`config.mk`:
```
export PLATFORM = ihp-sg13g2
export DESIGN_NAME = pipe_stage_ctrl
export DESIGN_NICKNAME = d
export VERILOG_FILES = /design/src/rtl/pipe_stage_ctrl.sv
export SDC_FILE = /design/constraint.sdc
export NUM_CORES = 1
export LEC_CHECK = 0
export BUFFER_PORTS_ARGS = -buffer_cell sg13g2_buf_2
export CAP_MARGIN = 10
export CORE_ASPECT_RATIO = 1.4
export CORE_MARGIN = 20
export CORE_UTILIZATION = 40
export DETAILED_ROUTE_END_ITERATION = 10
export MAX_ROUTING_LAYER = Metal4
export PLACE_DENSITY = 0.64
export SYNTH_ARGS = -nofsm -noshare
export SYNTH_HDL_FRONTEND = slang
export SYNTH_SLANG_ARGS = --single-unit
export TNS_END_PERCENT = 20
```
`constraint.sdc`:
```
create_clock -name clk -period 4.6 [get_ports clk]
set_input_delay 0.46 -clock clk [delete_from_list [all_inputs] [get_ports clk]]
set_output_delay 0.46 -clock clk [all_outputs]
set_load 0.1 [all_outputs]
```
`src/rtl/pipe_stage_ctrl.sv`:
```
// rtl/pipe_stage_ctrl.sv - pipeline stage register controller with skid entry, stall and flush (optional PIPE_STAGE_PERF_EN stall counter)
module pipe_stage_ctrl #(
    parameter int DLEN  = 32,
    parameter int CNT_W = 32
) (
    input  logic             clk,
    input  logic             rst,
    input  logic             in_valid,
    output logic             in_ready,
    input  logic [DLEN-1:0]  in_data,
    output logic             out_valid,
    input  logic             out_ready,
    output logic [DLEN-1:0]  out_data,
    input  logic             stall,
    input  logic             flush,
    output logic [CNT_W-1:0] stall_cnt
);

    typedef enum logic [1:0] {
        ST_EMPTY = 2'd0,
        ST_HALF  = 2'd1,
        ST_FULL  = 2'd2
    } state_t;

    state_t          r_state;
    state_t          w_state_nxt;
    logic [DLEN-1:0] r_main;
    logic [DLEN-1:0] r_skid;

    logic w_in_fire;
    logic w_out_fire;
    logic w_load_main_in;
    logic w_load_main_skid;
    logic w_load_skid;

    // in_ready decodes only the state register, so it has no path from out_ready
    assign in_ready   = (r_state != ST_FULL);
    assign out_valid  = (r_state != ST_EMPTY) && !stall;
    assign out_data   = r_main;
    assign w_in_fire  = in_valid & in_ready;
    assign w_out_fire = out_valid & out_ready;

    // State register
    always_ff @(posedge clk or posedge rst) begin
        if (rst) begin
            r_state <= ST_EMPTY;
        end else begin
            r_state <= w_state_nxt;
        end
    end

    // Next-state and entry-load decode; flush overrides everything and blocks all loads
    always_comb begin
        w_state_nxt      = r_state;
        w_load_main_in   = 1'b0;
        w_load_main_skid = 1'b0;
        w_load_skid      = 1'b0;
        case (r_state)
            ST_EMPTY: begin
                if (w_in_fire) begin
                    w_state_nxt    = ST_HALF;
                    w_load_main_in = 1'b1;
                end
            end
            ST_HALF: begin
                if (w_in_fire && w_out_fire) begin
                    w_load_main_in = 1'b1;
                end else if (w_in_fire) begin
                    w_state_nxt = ST_FULL;
                    w_load_skid = 1'b1;
                end else if (w_out_fire) begin
                    w_state_nxt = ST_EMPTY;
                end
            end
            ST_FULL: begin
                if (w_out_fire) begin
                    w_state_nxt      = ST_HALF;
                    w_load_main_skid = 1'b1;
                end
            end
            default: begin
                w_state_nxt = ST_EMPTY;
            end
        endcase
        if (flush) begin
            w_state_nxt      = ST_EMPTY;
            w_load_main_in   = 1'b0;
            w_load_main_skid = 1'b0;
            w_load_skid      = 1'b0;
        end
    end

    // Main and skid entries; the skid only ever refills main, keeping FIFO order
    always_ff @(posedge clk or posedge rst) begin
        if (rst) begin
            r_main <= '0;
            r_skid <= '0;
        end else begin
            if (w_load_main_in) begin
                r_main <= in_data;
            end else if (w_load_main_skid) begin
                r_main <= r_skid;
            end
            if (w_load_skid) begin
                r_skid <= in_data;
            end
        end
    end

`ifdef PIPE_STAGE_PERF_EN
    logic [CNT_W-1:0] r_stall_cnt;
    logic             w_cnt_inc;

    assign w_cnt_inc = (r_state != ST_EMPTY) && !w_out_fire && !flush && (r_stall_cnt != {CNT_W{1'b1}});

    // Saturating count of cycles where held data did not move on
    always_ff @(posedge clk or posedge rst) begin
        if (rst) begin
            r_stall_cnt <= '0;
        end else if (w_cnt_inc) begin
            r_stall_cnt <= r_stall_cnt + {{(CNT_W-1){1'b0}}, 1'b1};
        end
    end

    assign stall_cnt = r_stall_cnt;
`else
    assign stall_cnt = '0;
`endif

endmodule

```
Word-level counts from Yosys, hierarchy flattened
Index checks and enable logic that the tools add are counted.
{ "classes": {"n_eq_ne": 7, "bitwise_logic": 2, "n_reduce_logical": 7, "n_mux": 19} }
{ "op_table": {"columns": ["op", "count"], "rows": [
  ["$mux W32", 2],
  ["$mux W2", 6],
  ["$mux W1", 9],
  ["$ne A3 B3 Y1 const B", 3],
  ["$pmux W2 S3", 1],
  ["$ne A4 B4 Y1 const B", 1],
  ["$reduce_and A4 Y1", 1],
  ["$reduce_bool A2 Y1", 2],
  ["$and A1 B1 Y1", 2],
  ["$eq A2 B1 Y1 const B", 1],
  ["$eq A2 B2 Y1 const B", 1],
  ["$logic_and A1 B1 Y1", 2],
  ["$logic_not A2 Y1", 1],
  ["$ne A2 B2 Y1 const B", 1],
  ["$pmux W1 S2", 1],
  ["$logic_not A1 Y1", 1]
]} }
{ "totals": {"word_cells": 38, "regBits": 66, "output_inout_bits": 66, "inputBits": 38} }

Depth between registers and ports, before layout
Gate-level depths: netlist of run 1.
{ "logic_depth": {"ltp_word": 8, "mapped_depth": 7, "depth_no_buf": 5} }

Worst setup path before layout of run 1
Ideal clock, no wire load.
{ "synth_timing": {"path_kind": "input-to-output", "start": "input port stall", "end": "output port out_valid", "stages": 1, "required_ns": 4.140, "path_slack_ns": 3.067, "path_buffers": 0, "t_arrival_ns": 1.073, "cell_sequence": "a21oi_1"} }
{ "synth_via": {"elab_chain_len": 2} }
{ "synth_rtl": {"columns": ["item", "line", "rtl"], "rows": [
  ["from (decl)", "14", "input logic stall,"],
  ["$logic_not A1 Y1", "38", "assign out_valid = (r_state != ST_EMPTY) && !stall;"],
  ["$logic_and A1 B1 Y1", "38", null],
  ["to (decl)", "11", "output logic out_valid,"]
]} }
No other way between the ends.

Worst setup path in the final report of run 1
{ "layout_timing": {"start": "input port in_valid", "end": "register r_main[2], in the netlist out_data[2]"} }
{ "layout_via": {"elab_chain_len": 6, "word_cells_on_any_way": 8, "cone_classes": "mux: 5; bitwise: 1; reduce/logical: 2"} }
{ "layout_rtl": {"columns": ["item", "line", "rtl"], "rows": [
  ["from (decl)", "8", "input logic in_valid,"],
  ["$and A1 B1 Y1 *", "40", "assign w_in_fire = in_valid & in_ready;"],
  ["$logic_and A1 B1 Y1", "66", "if (w_in_fire && w_out_fire) begin"],
  ["$mux W1", "66", null],
  ["$pmux W1 S2 *", "58", "case (r_state)"],
  ["$mux W1 *", "85", "if (flush) begin"],
  ["$mux W32 or $reduce_bool A2 Y1 (tied branches)", null, null],
  ["to (signal assigned)", "100", "r_main <= in_data;"],
  ["to (signal assigned)", "102", "r_main <= r_skid;"],
  ["to (decl)", "27", "logic [DLEN-1:0] r_main;"]
]} }
Mark *: on every way between the ends. The rest lies on a longest branch, timed or not.
A chain may end at the register's enable or synchronous reset.

==> impl_metrics.yaml, run 1 <==
clock_network:
  tritoncts: "built"
  cts_buffers: 17
  root_buffer: "buf_4"
  clock_latency_ns: 0.33
  cts_hold_buf: 0
  clk_pin_slew_worst_paths_ns: 0.03
  cts-htree-levels: 4
  cts.sinks: 66
  cts_setup_buffers: 0
  cts_resized: 0
  cts_buffer_depth: 2
floorplanning:
  die_area_sq_um: 25300
  io_pins: 104
  tapCellCount: 0
  die_x_microns: 140
  rows: 36
  core_area_sq_um: 13600
  die_h_microns: 181
  start_util: 0.415
global_routing:
  grt.total_usage: 0.0786
  grt_pass1_wl_microns: 15100
  first_global_vias: 2160
  antenna_found_initial: 0
  overflow: 0
  grt_max_degree: 17
power:
  vdd_ir_drop_max_uv: 2470
  p_leak_nw: 476
  p_total_mw: 2.38
  power_density_nw_per_um2: 356
yosys:
  synth_area_leaders: "dfrbpq_1 57%, mux2_1 30%, buf_1 4.1%, buf_8 3.8%, mux2_2 0.71%"
  ys_seq_area_frac: 0.573
  ys_ff_latch: 66
  synth_comb_area_leader: "multiplexers"
  syn_area_sq_um: 5640
  synthCells: 226
  yosysTopAreaCell: "dfrbpq_1"
  synth_top_area_frac: 0.573
  synth.distinct_cells: 20
  synthSimpleGateAreaFrac: 0.0193
  synth-compound-area-share: 0.0109
  synth_xor_area_frac: 0
  synthMuxAreaShare: 0.309
  post_synth.cell_area_avg_sq_um: 25.0
  yosysWarnings: 1
route:
  avgViaCountPerCell: 5.41
  ant_nets: 0
  first_pass_iters: 4
  route.metal4.wl_microns: 8
  wl_metal2_microns: 5520
  drt_iter0_drc: 69
  drt_wl_total_microns: 10000
  wl_per_cell_microns: 29.6
  routed-via-count: 1833
  wl_metal3_microns: 4510
  drc_errors: 0
worst_setup_path:
  path_cells: "buf_2 > inv_1 > nor2_1 > a22oi_1 > a21oi_2 > buf_1 > buf_1 > mux2_1"
  critPathSlowestCell: "buf_1"
  cp_common_cell: "buf_1"
  slowest_delay_ns: 0.27
  start_kind: "input port"
  crit_arrival_ns: 1.76
  worst-endpoint-required_ns: 4.81
  crit_family: "buffers and inverters"
  critical_path_class: "in -> reg"
  critPathBufInv: 4
  cp_max_fo: 8
  crit_path_end_kind: "register"
timing:
  final.min_clock_period_ns: 1.55
  hold_violations: 0
  fin_crit_sh: 0.337
  fmax_mhz: 646
  setup-tns-final_ns: 0
  setup_slack_ns: 3.05
  tightest_slew_ns: 0.269
  fin_worst_skew_ns: 0.00426
  rsz0062_at_grt: "no"
  slew_headroom: 0.893
  report.final.slew_viol_count: 0
  hold-worst-slack_ns: 0.280
  setup_viol: 0
  fanout_violations: 1
final_layout:
  syn_to_final_growth_pct: 18.4
  diodes: 0
  layout-drive-gt1-share: 0.277
  most-common-layout-cells: "94 x mux2_1, 71 x buf_2, 66 x dfrbpq_1, 32 x tielo, 22 x buf_1"
  fill_cells: 769
  fin_nets: 365
  final_common_cell: "mux2_1"
outcome:
  violations: "fanout limit"
  run_status: "finished, violations left"
placed_design:
  dpl.hpwl_microns: 7920
  gp_congestion: 0.716
  place_worst_setup_slack_ns: 2.69
  io_buffers: 71
flow_run:
  drv_cap: 0
worst_hold_path:
  hp-class: "in -> reg"
==> flip-flops by register name, indices dropped and copies added, names as in the netlist <==
signal / cells
out_data: 32
r_skid: 32
r_state: 2
==> layer usage <==
metal	part of all wire	vias to the layer above	GRT usage
Metal4	0.00080	0	0
Metal3	0.45	4	0.0924
Metal2	0.55	832	0.140
Metal1	-	997	-
Metal5	0	-	-
==> area by class of cell <==
class / instances / area, sq um / share of cell area
multi-input combinational: 112 / 1920 / 0.287
tie: 32 / 232 / 0.0348
inverter: 5 / 27.2 / 0.00407
clock buffer: 17 / 392 / 0.0587
timing repair buffer: 93 / 804 / 0.120
sequential: 66 / 3230 / 0.484
clock inverter: 14 / 76.2 / 0.0114
==> synthesized netlist by cell type (all sizes together) <==
cell / instances
nand2b: 2
buf: 42
dfrbpq: 66
nand3b: 1
nor4: 1
nand2: 2
inv: 5
tielo: 1
nor2b: 1
a22oi: 1
a21oi: 4
nor2: 2
nor3: 1
o21ai: 1
mux2: 96
==> worst reg2reg max path: stages (launching register included) <==
cell and delay (ns):
dfrbpq_1 0.20, nor2_1 0.16, a22oi_1 0.14, a21oi_2 0.15, buf_1 0.26, buf_1 0.27
mux2_1 0.21
==> power breakdown <==
group | internal (mW) | switching (mW)
sequential | 1.06 | 0.0698
combinational | 0.226 | 0.585
clock | 0.271 | 0.163
total | 1.56 | 0.818
==> worst paths after layout <==
kind,from,end,slack [ns],cells after the start
worst max-delay path,in_valid,out_data[2],3.05,8
worst min-delay path,flush,r_state[0],0.28,2
worst max register to register,r_state[1],out_data[2],3.08,6
worst min register to register,out_data[27],out_data[27],0.31,1
max in group asynchronous,rst,out_data[18],3.24,6
min in group asynchronous,rst,r_skid[6],0.45,2
==> cell families after synthesis <==
family / Yosys count
flops: 66
simple gates: 10
compound gates: 6
buf+inv: 47
mux: 96
other cells: 1
==> metrics by stage <==
step	area, sq um	cells	utilization
after floorplan	5870	257	-
after global placement	6210	308	0.457
after detailed placement	6210	308	0.457
after CTS	6680	339	0.492
after global routing	6680	339	0.492
final	6680	339	0.492
Power figures use the tool's default switching activity.
==> run 2, diff against run 1 <==
clock period = 1.5 ns   (was 4.6 ns; I/O delays follow)
==> run 2 against run 1 <==
  * The run still ends with fanout limit unresolved
  * Sequential cell count is the same
  * Global-route usage rose by 0.39 points
  * Critical path depth is 3 lower
  * Worst hold slack got worse by 0.26 ns
  * Combinational power rose to 3.1 times the previous value
  * Die area stayed put
  * Cell area rose by 6.8%
  * Setup slack worse by 2.8 ns
  * Wire length increased by 7.1%
  * Via count increased by 4.5%
  * First-iteration DRC count down 32%
  * Highest routed layer unchanged
==> impl_metrics.yaml, run 2 (synthesis results as in run 1) <==
worst_setup_path:
  cp_max_fo: 8
  start_kind: "register"
  slowest_delay_ns: 0.27
  crit_arrival_ns: 1.51
  critical_path_class: "reg -> reg"
  crit_path_end_kind: "register"
  worst-endpoint-required_ns: 1.72
  critPathSlowestCell: "buf_1"
  path_cells: "nor2_1 > a22oi_1 > a21oi_2 > buf_1 > mux2_1"
timing:
  rsz0062_at_grt: "no"
  fmax_mhz: 771
  fin_worst_skew_ns: 0.00470
  hold_violations: 0
  final.min_clock_period_ns: 1.30
  setup-tns-final_ns: 0
  fin_crit_sh: 0.865
  setup_slack_ns: 0.203
  tightest_slew_ns: 0.239
  fanout_violations: 1
  slew_headroom: 0.905
  setup_viol: 0
  report.final.slew_viol_count: 0
power:
  swShare: 0.345
  power_density_nw_per_um2: 1030
  vdd_ir_drop_max_uv: 11300
  p_sw_mw: 2.54
  p_leak_nw: 455
  p_comb_frac: 0.346
  p_int_mw: 4.83
  seqPwrFrac: 0.472
  clockPowerShare: 0.182
final_layout:
  fin_nets: 392
  fill_cells: 732
  diodes: 0
  fin_area_sq_um: 7130
  most-common-layout-cells: "94 x mux2_1, 76 x buf_2, 66 x dfrbpq_1, 32 x tielo, 21 x dlygate4sd3_1"
  layout-drive-gt1-share: 0.287
  final_common_cell: "mux2_1"
  syn_to_final_growth_pct: 26.4
global_routing:
  grt.total_usage: 0.0826
  antenna_found_initial: 0
  grt_max_degree: 17
  grt_pass1_wl_microns: 15900
  overflow: 0
  first_global_vias: 2210
clock_network:
  clock_latency_ns: 0.34
  cts_resized: 0
  tritoncts: "built"
  clk_pin_slew_worst_paths_ns: 0.03
  cts_hold_buf: 2
  cts.sinks: 66
  cts_buffers: 17
  cts-htree-levels: 4
  cts_buffer_depth: 2
  root_buffer: "buf_4"
  cts_setup_buffers: 0
placed_design:
  post_dp_cell_area_sq_um: 6320
  place_worst_setup_slack_ns: 0.125
  gp_congestion: 0.686
  io_buffers: 71
  dpl.hpwl_microns: 8260
route:
  first_pass_iters: 4
  avgViaCountPerCell: 5.23
  wl_metal3_microns: 4810
  drc_errors: 0
  route.metal4.wl_microns: 73
  routed-via-count: 1916
  ant_nets: 0
  drt_iter0_drc: 47
  drt_wl_total_microns: 10800
  wl_per_cell_microns: 29.4
  wl_metal2_microns: 5870
worst_hold_path:
  hp-class: "in -> reg"
flow_run:
  drv_cap: 0
floorplanning:
  core_area_sq_um: 13600
  rows: 36
  die_h_microns: 181
  start_util: 0.415
  die_area_sq_um: 25300
  tapCellCount: 0
  die_x_microns: 140
  io_pins: 104
outcome:
  run_status: "finished, violations left"
  violations: "fanout limit"
[run 2: area by class of cell]
type	count	area, sq um	share of cell area
flip-flops and latches	66	3230	0.453
repair buffers	120	1250	0.176
clock inverters	14	76.2	0.0107
inverters	5	29.0	0.00407
clock buffers	17	392	0.0549
tie cells	32	232	0.0326
multi-input cells	112	1920	0.269
[run 2: per-stage QoR]
step / power [mW] / instances / utilization / hold slack (ns)
after global routing: 7.64 / 366 / 0.525 / 0.00323
after floorplan: 5.56 / 257 / - / 0.203
after detailed placement: 6.04 / 314 / 0.465 / 0.310
after global placement: 6.01 / 314 / 0.465 / 0.307
final: 7.38 / 366 / 0.525 / 0.0188
after CTS: 7.40 / 347 / 0.502 / 0.000411
[run 2: worst paths after layout]
| check | depth (start not counted) | slack [ns] | from | to |
|---|---|---|---|---|
| worst min register to register | 1 | 0.32 | r_skid[4] | r_skid[4] |
| max in group asynchronous | 4 | 0.96 | rst | r_state[0] |
| worst max-delay path | 5 | 0.20 | r_state[1] | out_data[8] |
| worst max register to register | 5 | 0.20 | r_state[1] | out_data[8] |
| worst min-delay path | 2 | 0.02 | in_data[11] | r_skid[11] |
| min in group asynchronous | 2 | 0.09 | rst | out_data[12] |
[run 2: power groups by stage]
stage	registers, mW	clock network [mW]	logic [mW]
finish	3.48	1.34	2.55
floorplan	4.77	0	0.782
global route	3.54	1.44	2.66
detailed placement	3.51	0	2.53
global placement	3.50	0	2.51
CTS	3.49	1.37	2.54
[run 2: routing by layer]
metal   up-vias  part of all wire  track usage
Metal5        -                 0            -
Metal1     1046                 -            -
Metal3        8              0.45       0.0980
Metal4        0            0.0068            0
Metal2      862              0.55        0.145
[run 2: critical path, delay by kind of cell, from the launching register on]
family | cells | cell delay [ns]
compound gates | 2 | 0.34
mux | 1 | 0.21
buf+inv | 1 | 0.27
flops | 1 | 0.20
simple gates | 1 | 0.16
==> run 3, diff against run 2 <==
PLACE_DENSITY = 0.65   (was 0.64)
==> run 3 against run 2 <==
  * The flow still finishes with violations (fanout limit)
  * Clock-buffer cell count is the same
  * Via count grew 0.42%
  * Core utilization grew 0.12 points
  * Critical path type unchanged
  * Largest cell class unchanged
  * Highest routed layer unchanged
==> impl_metrics.yaml, run 3 (synthesis results as in run 1) <==
power:
  p_comb_frac: 0.346
  swShare: 0.343
  p_int_mw: 4.83
  p_leak_nw: 455
  vdd_ir_drop_max_uv: 8140
  power_density_nw_per_um2: 1030
  p_sw_mw: 2.52
  seqPwrFrac: 0.473
  clockPowerShare: 0.181
timing:
  slew_headroom: 0.899
  rsz0062_at_grt: "no"
  final.min_clock_period_ns: 1.19
  fmax_mhz: 838
  tightest_slew_ns: 0.253
  fin_worst_skew_ns: 0.00416
  report.final.slew_viol_count: 0
  setup_viol: 0
  hold_violations: 0
  fanout_violations: 1
  fin_crit_sh: 0.796
  setup-tns-final_ns: 0
  hold-worst-slack_ns: 0.0215
clock_network:
  cts_hold_buf: 3
  cts.sinks: 66
  cts_resized: 0
  clk_pin_slew_worst_paths_ns: 0.03
  root_buffer: "buf_4"
  clock_latency_ns: 0.33
  cts-htree-levels: 4
  cts_buffer_depth: 2
  tritoncts: "built"
  cts_buffers: 17
  cts_setup_buffers: 0
worst_setup_path:
  startpoint: "r_state[1]"
  rr_worst_depth: 6
  critical_path_class: "reg -> reg"
  path_cells: "nor2_1 > a22oi_1 > a21oi_2 > buf_8 > buf_2 > mux2_1"
  r2r_end: "out_data[17]"
  crit_family: "compound AO/OA/AOI/OAI gates"
  worst-endpoint-required_ns: 1.71
  slowest_delay_ns: 0.20
  start_kind: "register"
  rrSetupSlack_ns: 0.31
  crit_arrival_ns: 1.41
  cp_max_fo: 8
  r2r-start: "r_state[1]"
  critPathSlowestCell: "dfrbpq_1"
  crit_path_end_kind: "register"
  critPathBufInv: 2
global_routing:
  grt_pass1_wl_microns: 15800
  grt_max_degree: 17
  antenna_found_initial: 0
  overflow: 0
  first_global_vias: 2221
  grt.total_usage: 0.0816
floorplanning:
  core_area_sq_um: 13600
  tapCellCount: 0
  die_h_microns: 181
  die_area_sq_um: 25300
  io_pins: 104
  rows: 36
  die_x_microns: 140
  start_util: 0.415
final_layout:
  final_common_cell: "mux2_1"
  diodes: 0
  fin_nets: 395
  layout-drive-gt1-share: 0.285
  most-common-layout-cells: "94 x mux2_1, 77 x buf_2, 66 x dfrbpq_1, 32 x tielo, 22 x dlygate4sd3_1"
  syn_to_final_growth_pct: 26.7
flow_run:
  drv_cap: 0
route:
  drt_iter0_drc: 60
  routed-via-count: 1924
  wl_per_cell_microns: 28.2
  avgViaCountPerCell: 5.21
  drt_wl_total_microns: 10400
  drc_errors: 0
  first_pass_iters: 4
  ant_nets: 0
outcome:
  violations: "fanout limit"
  run_status: "finished, violations left"
placed_design:
  dpl.hpwl_microns: 8170
  io_buffers: 71
  gp_congestion: 0.709
worst_hold_path:
  hp-class: "in -> reg"
  min_from: "in_data[2]"
  holdPathStages: 2
  hold_end: "r_skid[2]"
[run 3: power groups by stage]
| stage | Sequential, mW | Combinational, mW | Clock, mW |
|---|---|---|---|
| 2_1_floorplan | 4.77 | 0.782 | 0 |
| 3_3_place_gp | 3.50 | 2.50 | 0 |
| 3_5_place_dp | 3.50 | 2.52 | 0 |
| 4_1_cts | 3.49 | 2.53 | 1.36 |
| 5_1_grt | 3.54 | 2.65 | 1.46 |
| 6_report | 3.48 | 2.54 | 1.33 |
[run 3: worst max-delay path by stage]
stage                   end  cells past startpoint
3_5_place_dp     r_skid[27]                      6
5_1_grt        out_data[17]                      6
2_1_floorplan    r_skid[10]                      5
3_3_place_gp     r_skid[25]                      6
4_1_cts        out_data[17]                      6
6_report       out_data[17]                      6
[run 3: metal layers]
metal,routed length (microns),GRT usage
Metal2,5580,0.141
Metal3,4760,0.0985
Metal4,84,0
Metal5,0,-
[run 3: through the flow]
stage | utilization | total power [mW] | area (sq um) | setup slack, ns | std cells
6_report | 0.526 | 7.35 | 7150 | 0.306 | 369
5_1_grt | 0.526 | 7.64 | 7150 | 0.225 | 369
4_1_cts | 0.503 | 7.38 | 6840 | 0.306 | 350
3_5_place_dp | 0.465 | 6.03 | 6320 | 0.246 | 316
3_3_place_gp | 0.465 | 6.00 | 6320 | 0.258 | 316
2_1_floorplan | - | 5.56 | 5870 | 0.410 | 257
[run 3: cell type report]
cell class / count / area (sq um)
clock buffers: 17 / 392
clock inverters: 14 / 76.2
fillers: 735 / 6440
inverters: 5 / 29.0
multi-input cells: 112 / 1920
flip-flops and latches: 66 / 3230
tie cells: 32 / 232
repair buffers: 123 / 1270
